This run uses the ASAP7 PDK with modified .lib files. The gates' delay, capacitance and power values were changed, so the results differ from those of the original ASAP7. The other PDK files (.lef, .gds, wire RC) are unchanged.

==> src/rtl/test_pattern_scheduler_pkg.sv <==
// Shared constants for the test-pattern path: the one-hot pattern encodings,
// their cycling order, and the width of the auto-mode dwell counter.
package test_pattern_scheduler_pkg;

    localparam int PATTERN_W = 4;
    localparam int DWELL_W   = 8;

    // One-hot select values understood by the image and test-screen generators.
    typedef enum logic [PATTERN_W-1:0] {
        RECTANGLE  = 4'b0001,
        V_BARS     = 4'b0010,
        H_BARS     = 4'b0100,
        GRAY_SCALE = 4'b1000
    } pattern_e;

    // Successor in the display order; anything that is not a legal one-hot
    // code recovers to RECTANGLE so a corrupted select self-heals in one step.
    function automatic logic [PATTERN_W-1:0] next_pattern(input logic [PATTERN_W-1:0] cur);
        logic [PATTERN_W-1:0] nxt;
        case (cur)
            RECTANGLE:  nxt = V_BARS;
            V_BARS:     nxt = H_BARS;
            H_BARS:     nxt = GRAY_SCALE;
            GRAY_SCALE: nxt = RECTANGLE;
            default:    nxt = RECTANGLE;
        endcase
        return nxt;
    endfunction

endpackage

==> src/rtl/test_pattern_scheduler_debouncer.sv <==
// Push-button conditioner: two-flop synchronizer followed by a counting
// debouncer. Level is the accepted (debounced) button level, idle high.
// Press is a single-cycle pulse on each accepted 1->0 transition.
module button_debouncer #(
    parameter int DEBOUNCE_CYCLES = 65536
) (
    input  logic Clock,
    input  logic Reset,
    input  logic In,
    output logic Level,
    output logic Press
);
    import test_pattern_scheduler_pkg::*;

    localparam int CW = $clog2(DEBOUNCE_CYCLES);
    localparam logic [CW-1:0] LAST_COUNT = CW'(DEBOUNCE_CYCLES - 1);

    logic sync1_reg;
    logic sync2_reg;
    logic level_reg;
    logic level_next;
    logic press_reg;
    logic press_next;
    logic [CW-1:0] count_reg;
    logic [CW-1:0] count_next;

    // Bring the raw button into the Clock domain; idle level is released (1).
    always_ff @(posedge Clock or negedge Reset) begin
        if (!Reset) begin
            sync1_reg <= 1'b1;
            sync2_reg <= 1'b1;
        end else begin
            sync1_reg <= In;
            sync2_reg <= sync1_reg;
        end
    end

    // Count consecutive cycles the synchronized input disagrees with the
    // accepted level; any agreeing cycle restarts the count.
    always_comb begin
        level_next = level_reg;
        count_next = '0;
        press_next = 1'b0;
        if (sync2_reg != level_reg) begin
            if (count_reg == LAST_COUNT) begin
                level_next = sync2_reg;
                press_next = level_reg;
            end else begin
                count_next = count_reg + 1'b1;
            end
        end
    end

    // Debounce state registers.
    always_ff @(posedge Clock or negedge Reset) begin
        if (!Reset) begin
            level_reg <= 1'b1;
            count_reg <= '0;
            press_reg <= 1'b0;
        end else begin
            level_reg <= level_next;
            count_reg <= count_next;
            press_reg <= press_next;
        end
    end

    assign Level = level_reg;
    assign Press = press_reg;

endmodule

==> config.mk <==
export PLATFORM = asap7
export DESIGN_NAME = button_debouncer
export DESIGN_NICKNAME = d
export VERILOG_FILES = /design/src/rtl/test_pattern_scheduler_pkg.sv /design/src/rtl/test_pattern_scheduler_debouncer.sv
export SDC_FILE = /design/constraint.sdc
export NUM_CORES = 1
export LEC_CHECK = 0
export BC_NLDM_LIB_FILES = /design/modified/asap7sc7p5t_AO_RVT_FF_nldm_211120.lib /design/modified/asap7sc7p5t_INVBUF_RVT_FF_nldm_220122.lib /design/modified/asap7sc7p5t_OA_RVT_FF_nldm_211120.lib /design/modified/asap7sc7p5t_SIMPLE_RVT_FF_nldm_211120.lib /design/modified/asap7sc7p5t_SEQ_RVT_FF_nldm_220123.lib
export BUFFER_PORTS_ARGS = -buffer_cell BUFx4_ASAP7_75t_R
export CORE_MARGIN = 3
export CORE_UTILIZATION = 62
export CORNER = BC
export CTS_BUF_LIST = BUFx8_ASAP7_75t_R
export DETAILED_ROUTE_END_ITERATION = 8
export HOLD_SLACK_MARGIN = 8.0
export PLACE_DENSITY_LB_ADDON = 0.12
export SYNTH_ARGS = -nofsm -noshare
export SYNTH_HDL_FRONTEND = slang
export SYNTH_SLANG_ARGS = --single-unit
export TNS_END_PERCENT = 20
==> constraint.sdc <==
# times in ps, capacitances in fF
create_clock -name Clock -period 290 [get_ports Clock]
set_input_delay 29 -clock Clock [delete_from_list [all_inputs] [get_ports Clock]]
set_output_delay 29 -clock Clock [all_outputs]
set_load 5 [all_outputs]
==> asap7_excerpts/config.mk <==
# From asap7/config.mk (excerpt)
# The design's config.mk overrides what is set with ?=.
export DONT_USE_CELLS          = *x1p*_ASAP7* *xp*_ASAP7*
export DONT_USE_CELLS          += SDF* ICG*
export MIN_ROUTING_LAYER       ?= M2
export MIN_CLK_ROUTING_LAYER   ?= M4
export MAX_ROUTING_LAYER       ?= M7
==> asap7_excerpts/tech.lef <==
# From asap7/lef/asap7_tech_1x_201209.lef (excerpt)
LAYER M1
  TYPE ROUTING ;
  DIRECTION VERTICAL ;
  PITCH 0.036 ;
  WIDTH 0.018 ;
END M1
LAYER M2
  TYPE ROUTING ;
  DIRECTION HORIZONTAL ;
  WIDTH 0.018 ;
  PITCH 0.045 0.036 ;
END M2
LAYER M3
  TYPE ROUTING ;
  DIRECTION VERTICAL ;
  PITCH 0.036 ;
  WIDTH 0.018 ;
END M3
LAYER M4
  TYPE ROUTING ;
  DIRECTION HORIZONTAL ;
  PITCH 0.048 ;
  WIDTH 0.024 ;
END M4
LAYER M5
  TYPE ROUTING ;
  DIRECTION VERTICAL ;
  PITCH 0.048 ;
  WIDTH 0.024 ;
END M5
LAYER M6
  TYPE ROUTING ;
  DIRECTION HORIZONTAL ;
  PITCH 0.064 ;
  WIDTH 0.032 ;
END M6
LAYER M7
  TYPE ROUTING ;
  DIRECTION VERTICAL ;
  PITCH 0.064 ;
  WIDTH 0.032 ;
  TYPE ROUTING ;
  DIRECTION VERTICAL ;
END M7
# From asap7/lef/asap7sc7p5t_28_R_1x_220121a.lef (excerpt)
SITE asap7sc7p5t
  CLASS CORE ;
  SIZE 0.054 BY 0.270 ;
END asap7sc7p5t
==> asap7_excerpts/setRC.tcl <==
# From asap7/setRC.tcl (excerpt)
# Resistance in kohm and capacitance in fF, per um of wire. Final timing uses extracted values instead.
set_layer_rc -layer M2 -resistance 4.62311E-02 -capacitance 1.84542E-01
set_layer_rc -layer M3 -resistance 3.63251E-02 -capacitance 1.53955E-01
set_layer_rc -layer M4 -resistance 2.03083E-02 -capacitance 1.89434E-01
set_layer_rc -layer M5 -resistance 1.93005E-02 -capacitance 1.71593E-01
set_layer_rc -layer M6 -resistance 1.18619E-02 -capacitance 1.76146E-01
set_layer_rc -layer M7 -resistance 1.25311E-02 -capacitance 1.47030E-01
set_wire_rc -signal -resistance 3.23151E-02 -capacitance 1.73323E-01
set_wire_rc -clock -resistance 5.13971E-02 -capacitance 1.44549E-01
==> asap7_excerpts/modified/cells.lib <==
/* Modified .lib (not the original ASAP7 values) */
/* Excerpt of the modified library that the flow read. Cells: for some kinds of gate, the type with
   the most total area after synthesis of run 1. Some cells of the worst setup path after layout of
   run 1 are included. Some of that path's arcs have their delay table, with only the index points
   near the path's slews and loads. Of an arc's conditions, only those that set its delay on the
   path are kept. Further tables are examples, with their first few index points only. Units and
   nominal conditions, the same in each file, are given once. Everything else is left out. */
/* /design/modified/asap7sc7p5t_AO_RVT_FF_nldm_211120.lib (modified) */
library (asap7sc7p5t_AO_RVT_FF_nldm_211120) {
  delay_model : table_lookup;
  capacitive_load_unit (1,ff);
  leakage_power_unit : "1pW";
  time_unit : "1ps";
  voltage_unit : "1V";
  nom_voltage : 0.77;
  lu_table_template (delay_template_7x7_x1) {
    variable_1 : input_net_transition;
    variable_2 : total_output_net_capacitance;
  }
  cell (AOI21x1_ASAP7_75t_R) {
    area : 0.11664;
    leakage_power () {
      value : 182.591;
    }
    pin (Y) {
      direction : output;
      function : "(!A1 * !B) + (!A2 * !B)";
      timing () {
        related_pin : "A1";
        timing_sense : negative_unate;
        timing_type : combinational;
        cell_rise (delay_template_7x7_x1) {
          index_1 ("5, 10, 20");
          index_2 ("0.36, 0.72, 1.44");
          values ( \
            "7.87794, 9.24577, 11.852", \
            "9.11902, 10.6396, 13.2909", \
            "10.817, 12.5679, 15.6939" \
          );
        }
      }
    }
    pin (A1) {
      direction : input;
      capacitance : 1.66132;
    }
    pin (A2) {
      direction : input;
      capacitance : 1.46029;
    }
    pin (B) {
      direction : input;
      capacitance : 1.66377;
    }
  }
}
/* /design/modified/asap7sc7p5t_INVBUF_RVT_FF_nldm_220122.lib (modified) */
library (asap7sc7p5t_INVBUF_RVT_FF_nldm_211120) {
  lu_table_template (delay_template_7x7_x1) {
    variable_1 : input_net_transition;
    variable_2 : total_output_net_capacitance;
  }
  cell (BUFx6f_ASAP7_75t_R) {
    area : 0.1458;
    leakage_power () {
      value : 524.469;
    }
    pin (Y) {
      direction : output;
      function : "A";
      timing () {
        related_pin : "A";
        timing_sense : positive_unate;
        timing_type : combinational;
        cell_rise (delay_template_7x7_x1) {
          index_1 ("5, 10");
          index_2 ("2.88, 5.76, 11.52");
          values ( \
            "13.4155, 15.454, 18.979", \
            "15.3062, 17.3344, 20.8288" \
          );
        }
      }
    }
    pin (A) {
      direction : input;
      capacitance : 1.65312;
    }
  }
  cell (INVx1_ASAP7_75t_R) {
    area : 0.04374;
    leakage_power () {
      value : 49.5766;
    }
    pin (Y) {
      direction : output;
      function : "!A";
      timing () {
        related_pin : "A";
        timing_sense : negative_unate;
        timing_type : combinational;
        cell_rise (delay_template_7x7_x1) {
          index_1 ("5, 10");
          index_2 ("0.72, 1.44");
          values ( \
            "5.97175, 8.24243", \
            "7.67116, 10.176" \
          );
        }
      }
    }
    pin (A) {
      direction : input;
      capacitance : 0.738413;
    }
  }
}
/* /design/modified/asap7sc7p5t_OA_RVT_FF_nldm_211120.lib (modified) */
library (asap7sc7p5t_OA_RVT_FF_nldm_211120) {
  lu_table_template (delay_template_7x7_x1) {
    variable_1 : input_net_transition;
    variable_2 : total_output_net_capacitance;
  }
  power_lut_template (power_template_7x7_x1) {
    variable_1 : input_transition_time;
    variable_2 : total_output_net_capacitance;
  }
  cell (OA211x2_ASAP7_75t_R) {
    area : 0.11664;
    pin (Y) {
      direction : output;
      function : "(A1 * B * C) + (A2 * B * C)";
      timing () {
        related_pin : "B";
        timing_sense : positive_unate;
        timing_type : combinational;
        when : "(A1 * !A2 * C)";
        cell_rise (delay_template_7x7_x1) {
          index_1 ("20, 40");
          index_2 ("1.44, 2.88");
          values ( \
            "27.9992, 31.4759", \
            "32.0414, 35.5477" \
          );
        }
      }
    }
    pin (A1) {
      direction : input;
      capacitance : 0.568224;
    }
    pin (A2) {
      direction : input;
      capacitance : 0.59894;
    }
    pin (B) {
      direction : input;
      capacitance : 0.458868;
    }
    pin (C) {
      direction : input;
      capacitance : 0.469624;
    }
  }
  cell (OAI21x1_ASAP7_75t_R) {
    area : 0.11664;
    leakage_power () {
      value : 130.952;
    }
    pin (Y) {
      direction : output;
      function : "(!A1 * !A2) + (!B)";
      timing () {
        related_pin : "A2";
        timing_sense : negative_unate;
        timing_type : combinational;
        cell_rise (delay_template_7x7_x1) {
          index_1 ("5, 10, 20");
          index_2 ("0.72, 1.44");
          values ( \
            "9.22321, 11.4955", \
            "10.6443, 12.9488", \
            "12.853, 15.4853" \
          );
        }
      }
      internal_power () {
        related_pin : "B";
        when : "(!A1 * A2)";
        rise_power (power_template_7x7_x1) {
          index_1 ("5, 10");
          index_2 ("0.72, 1.44, 2.88");
          values ( \
            "0.322798, 0.32904, 0.337721", \
            "0.31532, 0.319087, 0.327045" \
          );
        }
      }
    }
    pin (A1) {
      direction : input;
      capacitance : 1.30117;
    }
    pin (A2) {
      direction : input;
      capacitance : 1.13287;
    }
    pin (B) {
      direction : input;
      capacitance : 1.44783;
    }
  }
}
/* /design/modified/asap7sc7p5t_SIMPLE_RVT_FF_nldm_211120.lib (modified) */
library (asap7sc7p5t_SIMPLE_RVT_FF_nldm_250407) {
  lu_table_template (delay_template_7x7) {
    variable_1 : input_net_transition;
    variable_2 : total_output_net_capacitance;
  }
  power_lut_template (power_template_7x7) {
    variable_1 : input_transition_time;
    variable_2 : total_output_net_capacitance;
  }
  cell (AND3x1_ASAP7_75t_R) {
    area : 0.08748;
    cell_leakage_power : 137.992;
    leakage_power () {
      value : 137.992;
    }
    pin (Y) {
      direction : output;
      function : "(A * B * C)";
      timing () {
        related_pin : "A";
        timing_sense : positive_unate;
        timing_type : combinational;
        cell_rise (delay_template_7x7) {
          index_1 ("5, 10");
          index_2 ("0.72, 1.44, 2.88");
          values ( \
            "16.5154, 19.1996, 23.783", \
            "17.8321, 20.5013, 25.0776" \
          );
        }
      }
      internal_power () {
        related_pin : "C";
        rise_power (power_template_7x7) {
          index_1 ("5, 10, 20");
          index_2 ("0.72, 1.44");
          values ( \
            "0.210032, 0.215736", \
            "0.203839, 0.209481", \
            "0.198093, 0.201784" \
          );
        }
      }
    }
    pin (A) {
      direction : input;
      capacitance : 0.829719;
    }
    pin (B) {
      direction : input;
      capacitance : 0.777808;
    }
    pin (C) {
      direction : input;
      capacitance : 0.81968;
    }
  }
  cell (NAND2x1_ASAP7_75t_R) {
    area : 0.08748;
    cell_leakage_power : 138.013;
    leakage_power () {
      value : 138.013;
    }
    pin (Y) {
      direction : output;
      function : "(!A) + (!B)";
      timing () {
        related_pin : "A";
        timing_sense : negative_unate;
        timing_type : combinational;
        cell_rise (delay_template_7x7) {
          index_1 ("5, 10, 20");
          index_2 ("0.72, 1.44, 2.88");
          values ( \
            "9.07328, 11.4159, 15.9697", \
            "10.991, 13.3476, 17.9324", \
            "14.3843, 17.1884, 21.9539" \
          );
        }
      }
    }
    pin (A) {
      direction : input;
      capacitance : 1.42425;
    }
    pin (B) {
      direction : input;
      capacitance : 1.42633;
    }
  }
  cell (NOR3x2_ASAP7_75t_R) {
    area : 0.2916;
    cell_leakage_power : 118.307;
    leakage_power () {
      value : 118.307;
    }
    pin (Y) {
      direction : output;
      function : "(!A * !B * !C)";
      timing () {
        related_pin : "A";
        timing_sense : negative_unate;
        timing_type : combinational;
        cell_rise (delay_template_7x7) {
          index_1 ("5, 10, 20");
          index_2 ("1.44, 2.88");
          values ( \
            "10.9624, 14.2771", \
            "13.1549, 16.4848", \
            "15.9208, 20.2915" \
          );
        }
      }
    }
    pin (A) {
      direction : input;
      capacitance : 3.13251;
    }
    pin (B) {
      direction : input;
      capacitance : 3.06228;
    }
    pin (C) {
      direction : input;
      capacitance : 2.84243;
    }
  }
  cell (OR3x1_ASAP7_75t_R) {
    area : 0.08748;
    cell_leakage_power : 85.1838;
    leakage_power () {
      value : 85.1838;
    }
    pin (Y) {
      direction : output;
      function : "(A) + (B) + (C)";
    }
    pin (A) {
      direction : input;
      capacitance : 0.83673;
    }
    pin (B) {
      direction : input;
      capacitance : 0.784879;
    }
    pin (C) {
      direction : input;
      capacitance : 0.827223;
    }
  }
  cell (OR3x2_ASAP7_75t_R) {
    area : 0.10206;
    pin (Y) {
      direction : output;
      function : "(A) + (B) + (C)";
      timing () {
        related_pin : "B";
        timing_sense : positive_unate;
        timing_type : combinational;
        cell_fall (delay_template_7x7) {
          index_1 ("40, 80");
          index_2 ("2.88, 5.76");
          values ( \
            "31.9416, 36.3875", \
            "38.0614, 42.6374" \
          );
        }
      }
    }
    pin (A) {
      direction : input;
      capacitance : 0.837851;
    }
    pin (B) {
      direction : input;
      capacitance : 0.784812;
    }
    pin (C) {
      direction : input;
      capacitance : 0.823562;
    }
  }
  cell (OR5x1_ASAP7_75t_R) {
    area : 0.11664;
    pin (Y) {
      direction : output;
      function : "(A) + (B) + (C) + (D) + (E)";
      timing () {
        related_pin : "B";
        timing_sense : positive_unate;
        timing_type : combinational;
        cell_fall (delay_template_7x7) {
          index_1 ("40, 80, 160");
          index_2 ("5.76, 11.52");
          values ( \
            "48.0184, 61.7642", \
            "54.1807, 68.1888", \
            "63.9492, 77.945" \
          );
        }
      }
    }
    pin (A) {
      direction : input;
      capacitance : 0.726195;
    }
    pin (B) {
      direction : input;
      capacitance : 0.668772;
    }
    pin (C) {
      direction : input;
      capacitance : 0.666207;
    }
    pin (D) {
      direction : input;
      capacitance : 0.666726;
    }
    pin (E) {
      direction : input;
      capacitance : 0.718911;
    }
  }
  cell (TIEHIx1_ASAP7_75t_R) {
    area : 0.04374;
    cell_leakage_power : 2.05833;
    leakage_power () {
      value : 2.05833;
    }
    pin (H) {
      direction : output;
      function : "1";
    }
  }
  cell (XOR2x2_ASAP7_75t_R) {
    area : 0.16038;
    cell_leakage_power : 335.944;
    leakage_power () {
      value : 335.944;
    }
    pin (Y) {
      direction : output;
      function : "(A * !B) + (!A * B)";
      timing () {
        related_pin : "A";
        timing_sense : non_unate;
        timing_type : combinational;
        cell_rise (delay_template_7x7) {
          index_1 ("5, 10");
          index_2 ("1.44, 2.88, 5.76");
          values ( \
            "36.6146, 40.7124, 47.6881", \
            "38.9404, 43.0448, 50.0191" \
          );
        }
      }
    }
    pin (A) {
      direction : input;
      capacitance : 1.09541;
    }
    pin (B) {
      direction : input;
      capacitance : 1.18991;
    }
  }
}
/* /design/modified/asap7sc7p5t_SEQ_RVT_FF_nldm_220123.lib (modified) */
library (asap7sc7p5t_SEQ_RVT_FF_nldm_220123) {
  lu_table_template (delay_template_7x7) {
    variable_1 : input_net_transition;
    variable_2 : total_output_net_capacitance;
  }
  power_lut_template (passive_power_template_7x1) {
    variable_1 : input_transition_time;
  }
  cell (DFFASRHQNx1_ASAP7_75t_R) {
    area : 0.37908;
    leakage_power () {
      value : 224.992;
    }
    pin (QN) {
      direction : output;
      function : "IQN";
      timing () {
        related_pin : "CLK";
        timing_sense : non_unate;
        timing_type : rising_edge;
        cell_fall (delay_template_7x7) {
          index_1 ("5, 10, 20, 40");
          index_2 ("2.88, 5.76, 11.52");
          values ( \
            "76.2133, 91.9155, 117.239", \
            "78.72, 94.4176, 119.74", \
            "83.2915, 98.9899, 124.308", \
            "90.0358, 105.747, 131.08" \
          );
        }
      }
    }
    pin (CLK) {
      direction : input;
      capacitance : 0.503152;
      internal_power () {
        when : "(!D * !RESETN * !SETN * !QN)";
        rise_power (passive_power_template_7x1) {
          index_1 ("5, 10");
          values ( \
            "0.17394, 0.171423" \
          );
        }
      }
    }
    pin (D) {
      direction : input;
      capacitance : 0.623429;
    }
    pin (RESETN) {
      direction : input;
      capacitance : 0.802909;
    }
    pin (SETN) {
      direction : input;
      capacitance : 1.16446;
    }
    ff (IQN,IQNN) {
      clear : "!SETN";
      clocked_on : "CLK";
      next_state : "!D";
      preset : "!RESETN";
    }
  }
}
# results with the modified .lib
Use of the excerpt's cells after synthesis of run 1
{"cell": "DFFASRHQNx1", "count": 20, "total_area_um2": 7.582}
{"cell": "OAI21x1", "count": 7, "total_area_um2": 0.816}
{"cell": "AND3x1", "count": 8, "total_area_um2": 0.700}
{"cell": "XOR2x2", "count": 3, "total_area_um2": 0.481}
{"cell": "BUFx6f", "count": 3, "total_area_um2": 0.437}
{"cell": "NAND2x1", "count": 5, "total_area_um2": 0.437}
{"cell": "OR3x1", "count": 5, "total_area_um2": 0.437}
{"cell": "INVx1", "count": 7, "total_area_um2": 0.306}
{"cell": "NOR3x2", "count": 1, "total_area_um2": 0.292}
{"cell": "AOI21x1", "count": 2, "total_area_um2": 0.233}
{"cell": "OA211x2", "count": 2, "total_area_um2": 0.233}
{"cell": "OR5x1", "count": 2, "total_area_um2": 0.233}
{"cell": "OR3x2", "count": 2, "total_area_um2": 0.204}
{"cell": "TIEHIx1", "count": 1, "total_area_um2": 0.044}
{"cell": "other types (11)", "count": 17, "total_area_um2": 1.691}
{"cell": "total", "count": 85, "total_area_um2": 14.128}

Slew, load and delay along the final worst setup path of run 1
Loads are pin plus wire capacitance. Wire resistance can move a delay away from a plain table lookup.
{"block": "layout_path_start", "path_kind": "reg-to-reg", "launch_clk_at_ps": 40.7}
{"cell": "DFFASRHQNx1", "pins": "CLK -> QN", "edge_in_out": "rise -> fall", "wire_delay_in_ps": 0.0, "input_transition_ps": 12.6, "load_fF": 5.24, "cell_delay_ps": 92.6}
{"cell": "OR5x1", "pins": "B -> Y", "edge_in_out": "fall -> fall", "wire_delay_in_ps": 0.3, "input_transition_ps": 64.6, "load_fF": 9.65, "cell_delay_ps": 60.8}
{"cell": "OR3x2", "pins": "B -> Y", "edge_in_out": "fall -> fall", "wire_delay_in_ps": 0.5, "input_transition_ps": 55.0, "load_fF": 4.42, "cell_delay_ps": 36.5}
{"cell": "OAI21x1", "pins": "A2 -> Y", "edge_in_out": "fall -> rise", "wire_delay_in_ps": 0.3, "input_transition_ps": 18.0, "load_fF": 0.53, "cell_delay_ps": 11.7}
{"cell": "OA211x2", "pins": "B -> Y", "edge_in_out": "rise -> rise", "wire_delay_in_ps": 0.0, "input_transition_ps": 22.0, "load_fF": 0.75, "cell_delay_ps": 26.7}
{"block": "layout_capture", "t_arrival_ps": 270.2, "t_required_ps": 310.5, "path_slack_ps": 40.3}

# results with the modified .lib
==> results of run 1 <==
[cell type report]
class                      count  area [µm²]
sequential                    20        7.58
multi-input combinational     53        5.69
tie                           20       0.875
tap                           32       0.933
inverter                       7       0.306
clock buffer                   3       0.525
fill                          97        3.51
timing repair buffer          10       0.875
[placed cells by master, fill, tap and decap left out, types with 2 or more instances in the layout]
cell type / n
OA211x2: 2
AOI21x1: 2
DFFASRHQNx1: 20
OR3x1: 5
AND3x1: 8
NAND2x1: 5
INVx1: 7
OR5x1: 2
BUFx2: 4
BUFx3: 2
BUFx8: 3
AND2x2: 3
TIEHIx1: 20
BUFx4: 4
OAI21x1: 7
OR3x2: 2
OR4x2: 2
OR4x1: 2
OR2x2: 2
XOR2x2: 3
OA21x2: 2
[Yosys cell counts, drive strengths merged]
cell	count	area, µm²
OA21	2	0.204
OR5	2	0.233
NOR2	2	0.233
OR3	7	0.642
NOR3	1	0.292
OAI21	7	0.816
OR2	2	0.175
AOI21	2	0.233
OR4	4	0.437
NAND2	5	0.437
XOR2	3	0.481
AO21	1	0.0875
AND5	1	0.117
AND2	3	0.262
AND3	9	0.802
OA211	2	0.233
DFFASRHQN	20	7.58
TIEHI	1	0.0437
INV	7	0.306
BUF	4	0.510
[stage by stage]
| stage | cell area (µm²) | power, W | std cells |
|---|---|---|---|
| global route | 16.8 | 0.000122 | 145 |
| finish | 16.8 | 0.000117 | 145 |
| floorplan | 15.0 | 0.0000429 | 104 |
| CTS | 16.8 | 0.000117 | 145 |
| global placement | 16.0 | 0.0000464 | 138 |
| detailed placement | 16.0 | 0.0000466 | 138 |
[metal layers]
| layer | GRT usage (%) | wire length, µm |
|---|---|---|
| M4 | 1.24 | 24 |
| M7 | 0 | 0 |
| M2 | 5.37 | 76 |
| M6 | 0 | 0 |
| M3 | 4.57 | 108 |
| M5 | 0.857 | 5 |
[logic make-up after synthesis]
logic type,count (synthesis),synth area share (%)
simple gates,36,25.7
xor+xnor,3,3.41
flops,20,53.7
buf+inv,11,5.78
other cells,1,0.310
compound gates,14,11.1
[report_power, final]
part,switching (W),internal (W),total (W)
combinational,0.00000816,0.00000378,0.0000120
sequential,0.00000252,0.0000327,0.0000352
clock,0.0000313,0.0000384,0.0000697
total,0.0000420,0.0000749,0.000117
[worst max path at each step]
| stage | depth (start not counted) | start | to |
|---|---|---|---|
| final | 4 | count_reg[1] | count_reg[12] |
| after global routing | 4 | count_reg[1] | count_reg[12] |
| after CTS | 4 | count_reg[1] | count_reg[12] |
| after detailed placement | 4 | count_reg[1] | count_reg[12] |
| after global placement | 4 | count_reg[1] | count_reg[12] |
| after floorplan | 5 | count_reg[0] | count_reg[8] |
[worst max-delay path, cell delays in order, from the launching register on]
cell         delay (ps)
DFFASRHQNx1          93
OR5x1                61
OR3x2                37
OAI21x1              12
OA211x2              27
==> impl_metrics.py, run 1 <==
metrics = {
    "floorplan": {
        "rows": 16,
        "core_um2": 20.3,
        "io_pins": 5,
        "die_w_um": 10.8,
        "start_util_pct": 69.6,
        "die_area_um2": 116,
        "die_h_um": 10.8,
    },
    "critical_path": {
        "cp_max_fo": 7,
        "ff2ff_setup_slack_ps": 40,
        "critical_path_class": "flop to flop",
        "rr_endpoint": "count_reg[12]",
        "cp.required_ps": 311,
        "critPathLaunchType": "flop",
        "regToRegStartpoint": "count_reg[1]",
        "r2r_cells": 4,
        "critPathCaptureType": "flop",
        "cp.arrival_ps": 270,
    },
    "logic_synthesis": {
        "yosys_warnings": 1,
        "synth_cells": 85,
        "ys_types": 25,
        "netlist_area_um2": 14.1,
        "syn_avg_cell_area_um2": 0.166,
        "synth.yosys.seq_area_share_pct": 53.7,
        "synth.ff_latch_count": 20,
    },
    "finish": {
        "post-route-util_pct": 82.7,
        "synthToLayoutAreaGrowth_pct": 18.8,
        "nNetsFinal": 118,
        "n_antenna_cell": 0,
        "drive_gt1_share_pct": 28.3,
        "largest_reg_flops": 16,
    },
    "drt": {
        "first_iter_violations": 6,
        "viasPerCell": 6.00,
        "dr_total_vias": 870,
        "dr.pass1.iters": 2,
        "drtAntennaViolNets": 0,
        "wl_per_cell_um": 1.48,
        "drt-total-wl_um": 214,
        "drcViolationCount": 0,
    },
    "sta": {
        "hold_viol": 0,
        "postLayoutSetupSlackWorst_ps": 40.3,
        "drv_slew": 0,
        "slew-limit-headroom_pct": 74.5,
        "setup_tns_ps": 0,
        "setup_viol": 0,
        "fmax_mhz": 4000,
        "tightest_slew_ps": 81.6,
        "fin_crit_sh_pct": 86.1,
        "rsz0062_at_grt": "false",
        "skew_ps": 1.12,
        "layout_min_cycle_time_ps": 250,
        "whs_ps": 16.9,
    },
    "min_path": {
        "min_to": "sync1_reg",
        "hp-class": "primary input to flop",
        "hold_path.startpoint": "In",
        "hold_depth": 3,
    },
    "clock_tree": {
        "clock_latency_ps": 41,
        "post_cts.repair.setup_buffers": 0,
        "cts_made_buffers": 3,
        "cts_tree": "built",
        "clk_path_buf_depth": 2,
        "clkTransAtPathRegs_ps": 13,
        "htree_levels": 1,
        "cts.sinks": 20,
        "cts_resized": 0,
        "cts_root_buf": "BUFx8",
        "ctsHoldBuffers": 4,
    },
    "pwr": {
        "p_per_area_mw_per_mm2": 6960,
        "leakage_nw": 11.2,
        "peakVddDrop_mv": 3.09,
    },
    "grt": {
        "grt-ovfl-total": 0,
        "grt_pass1_wl_um": 369,
        "grt_pass1_vias": 808,
        "grtUsageTotal_pct": 2.47,
        "grt_max_degree": 21,
    },
    "run_status": {
        "outcome": "finished clean",
    },
    "place": {
        "portBuffers": 4,
        "pre_cts_ws_ps": 43.8,
        "finalWeightedCongestion": 0.461,
        "post-dp-hpwl_um": 161,
    },
    "job": {
        "max_cap_viol_count": 0,
    },
}
Power figures use the tool's default switching activity.
==> run 2: changes to the inputs <==
--- a/config.mk
+++ b/config.mk
@@ -8,9 +8,9 @@
 export BC_NLDM_LIB_FILES = /design/modified/asap7sc7p5t_AO_RVT_FF_nldm_211120.lib /design/modified/asap7sc7p5t_INVBUF_RVT_FF_nldm_220122.lib /design/modified/asap7sc7p5t_OA_RVT_FF_nldm_211120.lib /design/modified/asap7sc7p5t_SIMPLE_RVT_FF_nldm_211120.lib /design/modified/asap7sc7p5t_SEQ_RVT_FF_nldm_220123.lib
 export BUFFER_PORTS_ARGS = -buffer_cell BUFx4_ASAP7_75t_R
 export CORE_MARGIN = 3
-export CORE_UTILIZATION = 62
+export CORE_UTILIZATION = 30
 export CORNER = BC
-export CTS_BUF_LIST = BUFx8_ASAP7_75t_R
+export CTS_BUF_LIST = BUFx4_ASAP7_75t_R BUFx8_ASAP7_75t_R BUFx16f_ASAP7_75t_R
 export DETAILED_ROUTE_END_ITERATION = 8
 export HOLD_SLACK_MARGIN = 8.0
 export PLACE_DENSITY_LB_ADDON = 0.12
# results with the modified .lib
==> impl_metrics.py, run 2 (synthesis results as in run 1) <==
metrics = {
    "place": {
        "finalWeightedCongestion": 0.474,
        "post-dp-hpwl_um": 160,
        "portBuffers": 4,
        "dp_cells": 154,
        "pre_cts_ws_ps": 43.6,
    },
    "floorplan": {
        "rows": 24,
        "core_um2": 44.1,
        "die_w_um": 12.9,
        "start_util_pct": 32.0,
        "die_h_um": 12.9,
        "io_pins": 5,
        "die_area_um2": 165,
    },
    "critical_path": {
        "cp.arrival_ps": 279,
        "critPathSlowestCell": "DFFASRHQNx1",
        "cp_max_fo": 7,
        "critPathCaptureType": "flop",
        "cp.required_ps": 319,
        "critical_path_class": "flop to flop",
        "path_cells": "OR5x1 > OR3x2 > OAI21x1 > OA211x2",
        "critPathLaunchType": "flop",
        "cp_top_family": "simple AND/OR/NAND/NOR gates",
        "cp_slowest_stage_delay_ps": 95,
        "path_buf_inv": 0,
    },
    "clock_tree": {
        "htree_levels": 1,
        "cts.sinks": 20,
        "clock_latency_ps": 48,
        "clk_path_buf_depth": 2,
        "clkTransAtPathRegs_ps": 20,
        "cts_root_buf": "BUFx4",
        "cts_made_buffers": 3,
        "post_cts.repair.setup_buffers": 0,
        "cts_tree": "built",
    },
    "run_status": {
        "outcome": "finished clean",
    },
    "min_path": {
        "hp-class": "primary input to asynchronous set/reset pin",
    },
    "grt": {
        "grtUsageTotal_pct": 1.80,
        "grt_pass1_vias": 826,
        "grt_pass1_wl_um": 377,
        "grt_max_degree": 21,
        "grt-ovfl-total": 0,
    },
    "sta": {
        "slew-limit-headroom_pct": 73.9,
        "drv_slew": 0,
        "setup_viol": 0,
        "fin_crit_sh_pct": 86.4,
        "setup_tns_ps": 0,
        "hold_viol": 0,
        "whs_ps": 9.50,
        "postLayoutSetupSlackWorst_ps": 39.6,
        "tightest_slew_ps": 83.6,
        "rsz0062_at_grt": "false",
        "layout_min_cycle_time_ps": 250,
        "skew_ps": 1.90,
        "fmax_mhz": 3990,
    },
    "finish": {
        "drive_gt1_share_pct": 29.6,
        "fillers": 213,
        "instances_no_fill": 163,
        "n_antenna_cell": 0,
        "synthToLayoutAreaGrowth_pct": 22.3,
        "nNetsFinal": 119,
        "largest_reg_flops": 16,
        "final_cell_mix": "20 x DFFASRHQNx1, 20 x TIEHIx1, 8 x AND3x1",
    },
    "pwr": {
        "p_per_area_mw_per_mm2": 6590,
        "peakVddDrop_mv": 1.75,
        "p_total_w": 0.000114,
        "leakage_nw": 11.1,
    },
    "job": {
        "max_cap_viol_count": 0,
    },
    "drt": {
        "dr.pass1.iters": 2,
        "drt-total-wl_um": 224,
        "first_iter_violations": 28,
        "wl_per_cell_um": 1.37,
        "viasPerCell": 5.26,
        "dr_total_vias": 858,
        "drcViolationCount": 0,
        "drtAntennaViolNets": 0,
    },
}
[run 2: cell count changes in the layout (fill, tap and decap cells not counted)]
cell / previous run / this run
BUFx2: 4 / 5
BUFx4: 4 / 7
BUFx8: 3 / 1
[run 2: path summary, 6_finish.rpt]
check | from | to | slack (ps) | cells after the start
setup / recovery | count_reg[1] | count_reg[12] | 40 | 4
hold / removal | Reset | count_reg[11] | 9 | 3
setup reg to reg | count_reg[1] | count_reg[12] | 40 | 4
hold reg to reg | sync1_reg | sync2_reg | 51 | 1
max in group asynchronous | Reset | sync1_reg | 221 | 3
min in group Clock | In | sync1_reg | 23 | 4
[run 2: metrics by stage]
stage,utilization (%),area (µm²)
2_1_floorplan,-,15.0
3_3_place_gp,37.3,16.4
3_5_place_dp,37.3,16.4
4_1_cts,39.2,17.3
5_1_grt,39.2,17.3
6_report,39.2,17.3
[run 2: final cells by class]
| cell class | instances | area (µm²) | area share, % |
|---|---|---|---|
| Clock buffer | 4 | 0.481 | 2.78 |
| Multi-Input combinational cell | 53 | 5.69 | 32.9 |
| Tap cell | 48 | 1.40 | 8.10 |
| Timing Repair Buffer | 11 | 0.948 | 5.49 |
| Sequential cell | 20 | 7.58 | 43.9 |
| Inverter | 7 | 0.306 | 1.77 |
| Tie cell | 20 | 0.875 | 5.06 |
[run 2: repair_timing]
action / in CTS / in global routing
hold buffers: 5 / 0
resized for setup: 0 / 0
endpoints found under the hold margin: 21 / 0
setup endpoints to repair: 0 / 0
[run 2: power breakdown]
part	switching (W)	internal (W)	total, W
Clock	0.0000336	0.0000330	0.0000666
Sequential	0.00000245	0.0000324	0.0000349
Combinational	0.00000837	0.00000397	0.0000123
[run 2: per-layer routing]
metal / wire (µm) / global-route usage (%) / vias up
M1: - / - / 331
M2: 100 / 4.03 / 492
M3: 99 / 3.12 / 28
M4: 18 / 0.937 / 7
M5: 5 / 0.733 / 0
M6: 0 / 0 / 0
M7: 0 / 0 / -
[run 2: tightest hold or removal path, cell delays in order]
cell	delay [ps]
BUFx2	12
BUFx4	19
BUFx2	42
